==> src/rtl/mux_sel_pkg.sv <==
// Shared types and the rotating-priority helper for the 4:1 mux select arbiter.
// The arbiter FSM, the priority encoder sub-module and the top all import this package.
package mux_sel_pkg;

  localparam int NUM_CH = 4;
  localparam int SEL_W  = 2;

  typedef enum logic [0:0] {
    IDLE  = 1'b0,
    GRANT = 1'b1
  } state_t;

  typedef struct packed {
    logic             valid;
    logic [SEL_W-1:0] idx;
  } pick_t;

  // The first requester found scanning upward from last_ptr+1 with wrap-around wins.
  // The scan runs from the farthest offset down to the nearest, so the nearest requester writes last.
  function automatic pick_t rr_pick(input logic [NUM_CH-1:0] req,
                                    input logic [SEL_W-1:0]  last_ptr);
    pick_t            res;
    logic [SEL_W-1:0] cand;
    res.valid = 1'b0;
    res.idx   = '0;
    for (int k = NUM_CH; k >= 1; k--) begin
      cand = last_ptr + SEL_W'(k);
      if (req[cand]) begin
        res.valid = 1'b1;
        res.idx   = cand;
      end
    end
    return res;
  endfunction

endpackage

==> src/rtl/mux_sel_rr_arbiter_pick.sv <==
// Combinational rotating priority encoder.
// It returns the winning channel index, a valid flag and the one-hot form of the winner.
module rr_priority_pick
  import mux_sel_pkg::*;
(
  input  logic [NUM_CH-1:0] req,
  input  logic [SEL_W-1:0]  last_ptr,
  output logic              valid,
  output logic [SEL_W-1:0]  idx,
  output logic [NUM_CH-1:0] onehot
);

  pick_t pick;

  assign pick  = rr_pick(req, last_ptr);
  assign valid = pick.valid;
  assign idx   = pick.idx;

  // When nothing requests, the one-hot output is zero even though idx is 0.
  for (genvar gi = 0; gi < NUM_CH; gi++) begin : g_onehot
    assign onehot[gi] = pick.valid && (pick.idx == SEL_W'(gi));
  end

endmodule

==> src/rtl/mux_sel_rr_arbiter.sv <==
// Round-robin arbiter driving the s1/s0 selects of the downstream 4:1 mux.
// Grants are held while the owner keeps requesting, up to MAX_HOLD cycles whenever other channels are waiting.
module mux_sel_rr_arbiter
  import mux_sel_pkg::*;
#(
  parameter int MAX_HOLD = 8,
  parameter int CNT_W    = 4
) (
  input  logic              clk,
  input  logic              rst_n,
  input  logic [NUM_CH-1:0] req,
  output logic [NUM_CH-1:0] grant,
  output logic              sel_s1,
  output logic              sel_s0,
  output logic              busy
);

  localparam int              HOLD_LAST_I = (MAX_HOLD > 0) ? MAX_HOLD - 1 : 0;
  localparam logic [CNT_W-1:0] HOLD_LAST  = CNT_W'(HOLD_LAST_I);

  state_t            state_reg, state_next;
  logic [SEL_W-1:0]  last_ptr_reg, last_ptr_next;
  logic [CNT_W-1:0]  hold_cnt_reg, hold_cnt_next;
  logic [NUM_CH-1:0] grant_reg, grant_next;
  logic [SEL_W-1:0]  sel_reg, sel_next;

  logic [NUM_CH-1:0] cand_req;
  logic              pick_valid;
  logic [SEL_W-1:0]  pick_idx;
  logic [NUM_CH-1:0] pick_onehot;
  logic              owner_req;
  logic              hold_expired;

  // The current owner is masked out, so the encoder yields "next other winner" in GRANT and the plain winner in IDLE.
  assign cand_req     = req & ~grant_reg;
  assign owner_req    = |(req & grant_reg);
  assign hold_expired = (MAX_HOLD != 0) && (hold_cnt_reg == HOLD_LAST);

  rr_priority_pick u_pick (
    .req      (cand_req),
    .last_ptr (last_ptr_reg),
    .valid    (pick_valid),
    .idx      (pick_idx),
    .onehot   (pick_onehot)
  );

  always_comb begin
    state_next    = state_reg;
    last_ptr_next = last_ptr_reg;
    hold_cnt_next = hold_cnt_reg;
    grant_next    = grant_reg;
    sel_next      = sel_reg;

    unique case (state_reg)
      IDLE: begin
        if (pick_valid) begin
          state_next    = GRANT;
          grant_next    = pick_onehot;
          sel_next      = pick_idx;
          last_ptr_next = pick_idx;
          hold_cnt_next = '0;
        end
      end

      GRANT: begin
        if (!owner_req) begin
          // A release takes precedence over an expiry landing in the same cycle.
          hold_cnt_next = '0;
          if (pick_valid) begin
            grant_next    = pick_onehot;
            sel_next      = pick_idx;
            last_ptr_next = pick_idx;
          end else begin
            state_next = IDLE;
            grant_next = '0;
          end
        end else if (hold_expired) begin
          hold_cnt_next = '0;
          if (pick_valid) begin
            grant_next    = pick_onehot;
            sel_next      = pick_idx;
            last_ptr_next = pick_idx;
          end
        end else if (hold_cnt_reg != '1) begin
          hold_cnt_next = hold_cnt_reg + CNT_W'(1);
        end
      end

      default: begin
        state_next = IDLE;
        grant_next = '0;
      end
    endcase
  end

  // last_ptr resets to the top channel so that channel 0 is scanned first.
  always_ff @(posedge clk or negedge rst_n) begin
    if (!rst_n) begin
      state_reg    <= IDLE;
      last_ptr_reg <= SEL_W'(NUM_CH - 1);
      hold_cnt_reg <= '0;
      grant_reg    <= '0;
      sel_reg      <= '0;
    end else begin
      state_reg    <= state_next;
      last_ptr_reg <= last_ptr_next;
      hold_cnt_reg <= hold_cnt_next;
      grant_reg    <= grant_next;
      sel_reg      <= sel_next;
    end
  end

  assign grant  = grant_reg;
  assign sel_s1 = sel_reg[1];
  assign sel_s0 = sel_reg[0];
  assign busy   = |grant_reg;

endmodule

==> config.mk <==
export PLATFORM = asap7
export DESIGN_NAME = mux_sel_rr_arbiter
export DESIGN_NICKNAME = d
export VERILOG_FILES = /design/src/rtl/mux_sel_pkg.sv /design/src/rtl/mux_sel_rr_arbiter_pick.sv /design/src/rtl/mux_sel_rr_arbiter.sv
export SDC_FILE = /design/constraint.sdc
export NUM_CORES = 1
export LEC_CHECK = 0
export BUFFER_PORTS_ARGS = -buffer_cell BUFx4_ASAP7_75t_R
export CAP_MARGIN = 40
export CELL_PAD_IN_SITES_DETAIL_PLACEMENT = 0
export CELL_PAD_IN_SITES_GLOBAL_PLACEMENT = 1
export CORE_MARGIN = 1
export CORE_UTILIZATION = 30
export CORNER = BC
export CTS_BUF_LIST = BUFx2_ASAP7_75t_R BUFx4_ASAP7_75t_R BUFx8_ASAP7_75t_R
export CTS_CLUSTER_SIZE = 8
export DETAILED_ROUTE_END_ITERATION = 7
export GPL_TIMING_DRIVEN = 0
export PLACE_DENSITY_LB_ADDON = 0.1
export REMOVE_ABC_BUFFERS = 1
export SYNTH_ARGS = -nofsm -noshare
export SYNTH_HDL_FRONTEND = slang
export SYNTH_SLANG_ARGS = --single-unit
==> constraint.sdc <==
# times in ps, capacitances in fF
create_clock -name clk -period 260 [get_ports clk]
set_clock_uncertainty 10 [all_clocks]
set_input_delay 39 -clock clk [delete_from_list [all_inputs] [get_ports clk]]
set_output_delay 39 -clock clk [all_outputs]
set_load 10 [all_outputs]
==> asap7_excerpts/config.mk <==
# From asap7/config.mk (excerpt)
# A value set with ?= is a default, which the design's own settings replace.
export DONT_USE_CELLS          = *x1p*_ASAP7* *xp*_ASAP7*
export DONT_USE_CELLS          += SDF* ICG*
export IO_PLACER_H             ?= M4
export IO_PLACER_V             ?= M5
export MIN_ROUTING_LAYER       ?= M2
export MIN_CLK_ROUTING_LAYER   ?= M4
export MAX_ROUTING_LAYER       ?= M7
==> asap7_excerpts/tech.lef <==
# From asap7/lef/asap7_tech_1x_201209.lef (excerpt)
LAYER M1
  TYPE ROUTING ;
  DIRECTION VERTICAL ;
  PITCH 0.036 ;
  WIDTH 0.018 ;
END M1
LAYER M2
  TYPE ROUTING ;
  DIRECTION HORIZONTAL ;
  WIDTH 0.018 ;
  PITCH 0.045 0.036 ;
END M2
LAYER M3
  TYPE ROUTING ;
  DIRECTION VERTICAL ;
  PITCH 0.036 ;
  WIDTH 0.018 ;
END M3
LAYER M4
  TYPE ROUTING ;
  DIRECTION HORIZONTAL ;
  PITCH 0.048 ;
  WIDTH 0.024 ;
END M4
LAYER M5
  TYPE ROUTING ;
  DIRECTION VERTICAL ;
  PITCH 0.048 ;
  WIDTH 0.024 ;
END M5
LAYER M6
  TYPE ROUTING ;
  DIRECTION HORIZONTAL ;
  PITCH 0.064 ;
  WIDTH 0.032 ;
END M6
LAYER M7
  TYPE ROUTING ;
  DIRECTION VERTICAL ;
  PITCH 0.064 ;
  WIDTH 0.032 ;
  TYPE ROUTING ;
  DIRECTION VERTICAL ;
END M7
# From asap7/lef/asap7sc7p5t_28_R_1x_220121a.lef (excerpt)
SITE asap7sc7p5t
  CLASS CORE ;
  SIZE 0.054 BY 0.270 ;
END asap7sc7p5t
==> asap7_excerpts/setRC.tcl <==
# From asap7/setRC.tcl (excerpt)
# kohm/um and fF/um, for estimates until the routed wires are extracted.
set_layer_rc -layer M2 -resistance 4.62311E-02 -capacitance 1.84542E-01
set_layer_rc -layer M3 -resistance 3.63251E-02 -capacitance 1.53955E-01
set_layer_rc -layer M4 -resistance 2.03083E-02 -capacitance 1.89434E-01
set_layer_rc -layer M5 -resistance 1.93005E-02 -capacitance 1.71593E-01
set_layer_rc -layer M6 -resistance 1.18619E-02 -capacitance 1.76146E-01
set_layer_rc -layer M7 -resistance 1.25311E-02 -capacitance 1.47030E-01
set_wire_rc -signal -resistance 3.23151E-02 -capacitance 1.73323E-01
set_wire_rc -clock -resistance 5.13971E-02 -capacitance 1.44549E-01
==> asap7_excerpts/cells.lib <==
/* Excerpt of the cell library that the flow read, with its values unchanged. Cells: for some kinds
   of gate, the type with the most total area after synthesis. Some cells of the worst setup path
   after layout are included. Delay tables are given for some arcs of that path. The other tables
   are samples, cut to their first index points. All files have the units and conditions of the
   first. Other cells, attributes and tables are omitted. */
/* asap7/lib/NLDM/asap7sc7p5t_AO_RVT_FF_nldm_211120.lib.gz */
library (asap7sc7p5t_AO_RVT_FF_nldm_211120) {
  delay_model : table_lookup;
  capacitive_load_unit (1,ff);
  leakage_power_unit : "1pW";
  time_unit : "1ps";
  voltage_unit : "1V";
  nom_temperature : 0;
  nom_voltage : 0.77;
  operating_conditions (PVT_0P77V_0C) {
    process : 1;
    temperature : 0;
    voltage : 0.77;
  }
  cell (AOI21x1_ASAP7_75t_R) {
    area : 0.11664;
    leakage_power () {
      value : 80.7926;
    }
    pin (Y) {
      direction : output;
      function : "(!A1 * !B) + (!A2 * !B)";
    }
    pin (A1) {
      direction : input;
      capacitance : 1.23979;
    }
    pin (A2) {
      direction : input;
      capacitance : 1.08977;
    }
    pin (B) {
      direction : input;
      capacitance : 1.24162;
    }
  }
}
/* asap7/lib/NLDM/asap7sc7p5t_OA_RVT_FF_nldm_211120.lib.gz */
library (asap7sc7p5t_OA_RVT_FF_nldm_211120) {
  power_lut_template (power_template_7x7_x1) {
    variable_1 : input_transition_time;
    variable_2 : total_output_net_capacitance;
  }
  cell (OAI21x1_ASAP7_75t_R) {
    area : 0.11664;
    leakage_power () {
      value : 91.5746;
    }
    pin (Y) {
      direction : output;
      function : "(!A1 * !A2) + (!B)";
      internal_power () {
        related_pin : "B";
        when : "(!A1 * A2)";
        rise_power (power_template_7x7_x1) {
          index_1 ("5, 10, 20");
          index_2 ("0.72, 1.44");
          values ( \
            "0.448331, 0.457", \
            "0.437945, 0.443176", \
            "0.438069, 0.442039" \
          );
        }
      }
    }
    pin (A1) {
      direction : input;
      capacitance : 1.23921;
    }
    pin (A2) {
      direction : input;
      capacitance : 1.07892;
    }
    pin (B) {
      direction : input;
      capacitance : 1.37889;
    }
  }
}
/* asap7/lib/NLDM/asap7sc7p5t_SIMPLE_RVT_FF_nldm_211120.lib.gz */
library (asap7sc7p5t_SIMPLE_RVT_FF_nldm_250407) {
  lu_table_template (delay_template_7x7) {
    variable_1 : input_net_transition;
    variable_2 : total_output_net_capacitance;
  }
  cell (AND4x1_ASAP7_75t_R) {
    area : 0.10206;
    pin (Y) {
      direction : output;
      function : "(A * B * C * D)";
      timing () {
        related_pin : "D";
        timing_sense : positive_unate;
        timing_type : combinational;
        cell_rise (delay_template_7x7) {
          index_1 ("5, 10, 20, 40, 80, 160, 320");
          index_2 ("0.72, 1.44, 2.88, 5.76, 11.52, 23.04, 46.08");
          values ( \
            "21.5407, 24.4278, 29.2699, 37.665, 53.196, 83.5155, 143.911", \
            "22.1376, 25.022, 29.858, 38.2563, 53.791, 84.1086, 144.489", \
            "23.1777, 26.0617, 30.894, 39.2961, 54.8279, 85.1505, 145.556", \
            "24.6138, 27.5692, 32.4811, 40.9674, 56.5559, 86.8762, 147.269", \
            "26.7493, 29.7651, 34.758, 43.3363, 59.0565, 89.5232, 149.919", \
            "29.9204, 33.1069, 38.3001, 47.0652, 62.9146, 93.4259, 153.977", \
            "34.1975, 37.717, 43.3561, 52.6223, 68.9572, 99.7136, 160.329" \
          );
        }
      }
    }
    pin (A) {
      direction : input;
      capacitance : 0.65759;
    }
    pin (B) {
      direction : input;
      capacitance : 0.613859;
    }
    pin (C) {
      direction : input;
      capacitance : 0.612111;
    }
    pin (D) {
      direction : input;
      capacitance : 0.630056;
    }
  }
  cell (NAND2x1_ASAP7_75t_R) {
    area : 0.08748;
    cell_leakage_power : 73.0228;
    leakage_power () {
      value : 73.0228;
    }
    pin (Y) {
      direction : output;
      function : "(!A) + (!B)";
    }
    pin (A) {
      direction : input;
      capacitance : 1.07898;
    }
    pin (B) {
      direction : input;
      capacitance : 1.08055;
    }
  }
  cell (NOR2x1_ASAP7_75t_R) {
    area : 0.08748;
    pin (Y) {
      direction : output;
      function : "(!A * !B)";
      timing () {
        related_pin : "A";
        timing_sense : negative_unate;
        timing_type : combinational;
        cell_fall (delay_template_7x7) {
          index_1 ("5, 10, 20, 40, 80, 160, 320");
          index_2 ("0.72, 1.44, 2.88, 5.76, 11.52, 23.04, 46.08");
          values ( \
            "6.96654, 8.75091, 12.1944, 18.948, 32.341, 59.0431, 112.399", \
            "8.47459, 10.2766, 13.7406, 20.5226, 33.9263, 60.629, 113.963", \
            "10.7685, 13.0528, 16.8839, 23.7075, 37.1277, 63.8568, 117.242", \
            "13.8616, 16.8677, 21.8466, 29.9675, 43.6113, 70.3589, 123.718", \
            "18.0619, 21.9238, 28.4973, 39.1519, 55.9191, 83.3349, 136.721", \
            "23.8376, 28.8276, 37.3514, 51.4132, 73.4674, 107.691, 162.808", \
            "31.9482, 38.4618, 49.5851, 67.7862, 96.8577, 141.957, 211.3" \
          );
        }
      }
    }
    pin (A) {
      direction : input;
      capacitance : 1.08944;
    }
    pin (B) {
      direction : input;
      capacitance : 1.10419;
    }
  }
}
/* asap7/lib/NLDM/asap7sc7p5t_SEQ_RVT_FF_nldm_220123.lib */
library (asap7sc7p5t_SEQ_RVT_FF_nldm_220123) {
  power_lut_template (passive_power_template_7x1) {
    variable_1 : input_transition_time;
  }
  cell (DFFASRHQNx1_ASAP7_75t_R) {
    area : 0.37908;
    leakage_power () {
      value : 190.671;
    }
    pin (QN) {
      direction : output;
      function : "IQN";
    }
    pin (CLK) {
      direction : input;
      capacitance : 0.503152;
      internal_power () {
        when : "(!D * !RESETN * !SETN * !QN)";
        rise_power (passive_power_template_7x1) {
          index_1 ("5, 10, 20");
          values ( \
            "0.3345, 0.32966, 0.324972" \
          );
        }
      }
    }
    pin (D) {
      direction : input;
      capacitance : 0.623429;
    }
    pin (RESETN) {
      direction : input;
      capacitance : 0.802909;
    }
    pin (SETN) {
      direction : input;
      capacitance : 1.16446;
    }
    ff (IQN,IQNN) {
      clear : "!SETN";
      clocked_on : "CLK";
      next_state : "!D";
      preset : "!RESETN";
    }
  }
}
* The excerpt's cells in the synthesized netlist
** Cells by type
- DFFASRHQNx1 :: count 13, area of all instances 4.928 um^2
- OAI21x1 :: count 8, area of all instances 0.933 um^2
- AOI21x1 :: count 5, area of all instances 0.583 um^2
- NAND2x1 :: count 6, area of all instances 0.525 um^2
- NOR2x1 :: count 5, area of all instances 0.437 um^2
- AND4x1 :: count 2, area of all instances 0.204 um^2
- other types (21) :: count 42, area of all instances 4.053 um^2
- all cells :: count 81, area of all instances 11.664 um^2

* Cell delays on the worst setup path of the routed design
Loads are pin plus wire capacitance. Wire resistance can move a delay away from a plain table lookup.
** Launch
- Path kind :: register to register
- Clock arrival at the launching flip-flop :: 31.1 ps
** Arcs
- DFFASRHQNx1 :: timing arc CLK->QN, transitions rise->fall, input wire delay 0.0 ps, slew at the input 19.1 ps, output load 5.62 fF, cell delay 59.4 ps, output arrival 90.5 ps
- NAND2x1 :: timing arc A->Y, transitions fall->rise, input wire delay 1.1 ps, slew at the input 41.7 ps, output load 2.76 fF, cell delay 24.7 ps, output arrival 116.3 ps
- AND4x1 :: timing arc D->Y, transitions rise->rise, input wire delay 0.2 ps, slew at the input 28.5 ps, output load 7.66 fF, cell delay 44.5 ps, output arrival 161.0 ps
- AND2x2 :: timing arc B->Y, transitions rise->rise, input wire delay 1.2 ps, slew at the input 52.9 ps, output load 3.41 fF, cell delay 26.9 ps, output arrival 189.2 ps
- NOR2x1 :: timing arc A->Y, transitions rise->fall, input wire delay 0.3 ps, slew at the input 15.3 ps, output load 2.60 fF, cell delay 14.6 ps, output arrival 204.0 ps
- AOI21x1 :: timing arc B->Y, transitions fall->rise, input wire delay 0.3 ps, slew at the input 20.3 ps, output load 0.70 fF, cell delay 11.4 ps, output arrival 215.7 ps
** End of the path
- Arrival time :: 215.8 ps
- Required time :: 267.4 ps
- Path slack :: 51.6 ps

==> results.cfg <==
[run_status]
status = completed

[critical_path]
setup.worst_path.class = flip-flop to flip-flop
worst_path_max_delay_cell = DFFASRHQNx1_ASAP7_75t_R
critical_path.endpoint = hold_cnt_reg[2]
timing.rr.end = hold_cnt_reg[2]
crit_path_end_kind = flip-flop
critical_path_required_ps = 267
r2r-start = grant[1]
r2r_cells = 5
crit_arrival_ps = 216
critical_path.max_stage_delay_ps = 59
worstPathMaxFanout = 7
setup.reg_to_reg.worst_slack_ps = 52
path_cells = NAND2x1 > AND4x1 > AND2x2 > NOR2x1 > AOI21x1
setup.worst_path.start = grant[1]
worstSetupStartpointType = flip-flop

[placement]
final_gp_congestion = 0.4739
io_buffers = 12
numPlacedInstances = 147
placed_inst_area_um2 = 14.46
hpwl_um = 170.1

[grt]
track_usage = 0.04145
maximum_number_of_pins_on_one_net_before_global_route_repair = 14
globalRouteOverflowTotal = 0
grt_pass1_vias = 781
grt_first_pass_wirelength_um = 347

[pwr]
irDropWorstVdd_uv = 5015
power_density_nw_per_um2 = 34040
power.share.switching = 0.5192
power.leakage_nw = 6.307
netSwitchingPower_uw = 262.1
seq_power_share = 0.299
cell_internal_pwr_uw = 242.6
power_frac_comb = 0.609
power.share.clock = 0.092

[run]
max_cap_violations = 0

[timing]
setup_viol_count_final = 0
final-max-slew-violation-count = 0
post-route-period-util = 0.8015
tightestPinTransition_ps = 52.91
max_freq_mhz = 4799
timing.setup.tns_ps = 0
worst_slew_margin_rel = 0.8347
rsz_0062_raised_after_global_routing = no
timing.final.crit_period_ps = 208.4
report.final.hold_viol_count = 0

[clocking]
cts_inserted_buffers = 3
cts_max_level = 1
clock_path_buffers = 2
clkLatencyLatePin_ps = 31
cts-root-buf = BUFx2_ASAP7_75t_R
postCtsSetupBuffers = 0
path_clk_slew_ps = 19
tritoncts_clock_tree = done
clkSinkCount = 13

[synthesis]
synth.yosys.seq_area_share = 0.4225
synth_cell_types = 27
postSynthRegisterBits = 13
synthesis.area_um2 = 11.66
yosys_warnings = 1
main_combinational_cell_family_by_area_after_synthesis = compound AO/OA/AOI/OAI gates
yosys.area_share.xor_xnor = 0
synth-simple-area-share = 0.2063
synthesis.instances = 81
synth_adder_area_share = 0
syn_area_per_cell_um2 = 0.1440
ys.flop_type = DFFASRHQNx1_ASAP7_75t_R
synth-async-reset-ratio = 1.000
synth-compound-area-share = 0.2963

[cells_and_area]
regArea_um2 = 4.928
area.growth.synth_to_final_pct = 27.13
multi_input_comb_area_um2 = 5.861
fin_cells = 152
antenna-diode-count = 0
utilization = 0.4055
finalNetCount = 115
stdcell_area_um2 = 14.83
layout-drive-gt1-share = 0.3056
n_fill_cell = 192

[hold_path]
worstHoldPathType = input port to asynchronous set/reset pin

[floorplan]
dieArea_um2 = 67.82
fp-row-count = 22
die_height_um = 8.235
initial_core_util = 0.3190
die_width_um = 8.235
io_pins = 13
core_region_area_um2 = 36.57

[routing]
finalWirelength_um = 213
first_pass_iters = 2
drc_errors = 0
post_drt_via_cell_ratio = 5.618
drt_iter0_drc = 27
detail_route.wl_per_cell_um = 1.401
num_vias = 854
postRouteAntennaNets = 0
-- layout by cell type (no fill, tap or decap) --
cell type and instances:
AND4x1_ASAP7_75t_R 2, INVx1_ASAP7_75t_R 8, BUFx2_ASAP7_75t_R 5, INVx2_ASAP7_75t_R 3
OR4x1_ASAP7_75t_R 2, NOR3x1_ASAP7_75t_R 1, OA222x2_ASAP7_75t_R 1, AO22x2_ASAP7_75t_R 2
AO221x1_ASAP7_75t_R 1, NAND2x1_ASAP7_75t_R 6, NOR2x1_ASAP7_75t_R 5, AOI221x1_ASAP7_75t_R 2
OAI21x1_ASAP7_75t_R 8, OA211x2_ASAP7_75t_R 1, BUFx4_ASAP7_75t_R 12, INVx3_ASAP7_75t_R 1
OAI22x1_ASAP7_75t_R 2, OR2x2_ASAP7_75t_R 1, AND2x2_ASAP7_75t_R 4, AO32x1_ASAP7_75t_R 1
TIEHIx1_ASAP7_75t_R 13, AOI21x1_ASAP7_75t_R 5, AND3x1_ASAP7_75t_R 1, AO21x1_ASAP7_75t_R 1
OA21x2_ASAP7_75t_R 3, OR3x1_ASAP7_75t_R 4, DFFASRHQNx1_ASAP7_75t_R 13
-- synth_stat cells, types with 2 or more instances --
master / count / share of area
AND2x2_ASAP7_75t_R: 4 / 0.030
AND4x1_ASAP7_75t_R: 2 / 0.018
AO22x2_ASAP7_75t_R: 2 / 0.025
AOI21x1_ASAP7_75t_R: 5 / 0.050
AOI221x1_ASAP7_75t_R: 2 / 0.035
DFFASRHQNx1_ASAP7_75t_R: 13 / 0.42
INVx1_ASAP7_75t_R: 8 / 0.030
INVx2_ASAP7_75t_R: 3 / 0.015
NAND2x1_ASAP7_75t_R: 6 / 0.045
NOR2x1_ASAP7_75t_R: 5 / 0.038
OA21x2_ASAP7_75t_R: 3 / 0.026
OAI21x1_ASAP7_75t_R: 8 / 0.080
OAI22x1_ASAP7_75t_R: 2 / 0.025
OR3x1_ASAP7_75t_R: 4 / 0.030
OR4x1_ASAP7_75t_R: 2 / 0.018
-- worst min path at each step --
stage                            endpoint
after CTS                        grant[1]
after floorplan           last_ptr_reg[0]
after global placement         sel_reg[1]
after detailed placement       sel_reg[1]
final                            grant[1]
after global routing             grant[1]
-- power by group through the flow --
stage	sequential, mW	clock (mW)	combinational, mW
2_1_floorplan	0.148	0	0.252
3_3_place_gp	0.154	0	0.309
3_5_place_dp	0.153	0	0.308
4_1_cts	0.151	0.0481	0.309
5_1_grt	0.153	0.0496	0.318
6_report	0.151	0.0462	0.308
-- metal layers --
layer / wire [µm] / GRT usage / vias to the layer above
M4: 12 / 0.01597 / 13
M5: 10 / 0.02255 / 0
M6: 0 / 0 / 0
M1: - / - / 325
M3: 102 / 0.07295 / 33
M2: 87 / 0.09391 / 483
M7: 0 / 0 / -
-- layout make-up --
type / instances / area share
timing repair buffer: 13 / 0.08751
sequential: 13 / 0.3323
clock buffer: 4 / 0.01967
tap: 44 / 0.08653
inverter: 12 / 0.04031
multi-input combinational: 53 / 0.3953
tie: 13 / 0.03835
-- worst max-delay path, delay by kind of cell, from the launching register on --
family | cells | cell delay (ps)
AND/OR/NAND/NOR | 4 | 111
flip-flops | 1 | 59
AO/OA/AOI/OAI | 1 | 11
-- logic make-up after synthesis --
logic type / count (synthesis)
other: 1
AO/OA/AOI/OAI: 27
AND/OR/NAND/NOR: 26
flip-flops: 13
buffers and inverters: 14
-- what timing repair did --
action,CTS,global route
hold endpoints to repair,11,0
endpoints found under the setup margin,0,0
gates resized for setup,0,0
hold buffers,1,0
-- metrics by stage --
stage	total power, mW	hold slack, ps	setup WS (ps)
global route	0.5211	7.724	46.11
finish	0.5047	7.237	51.60
detailed placement	0.4612	28.85	57.19
CTS	0.5082	8.066	53.79
floorplan	0.4002	3.208	61.72
global placement	0.4622	28.37	55.97
(Power assumes the default switching activity.)
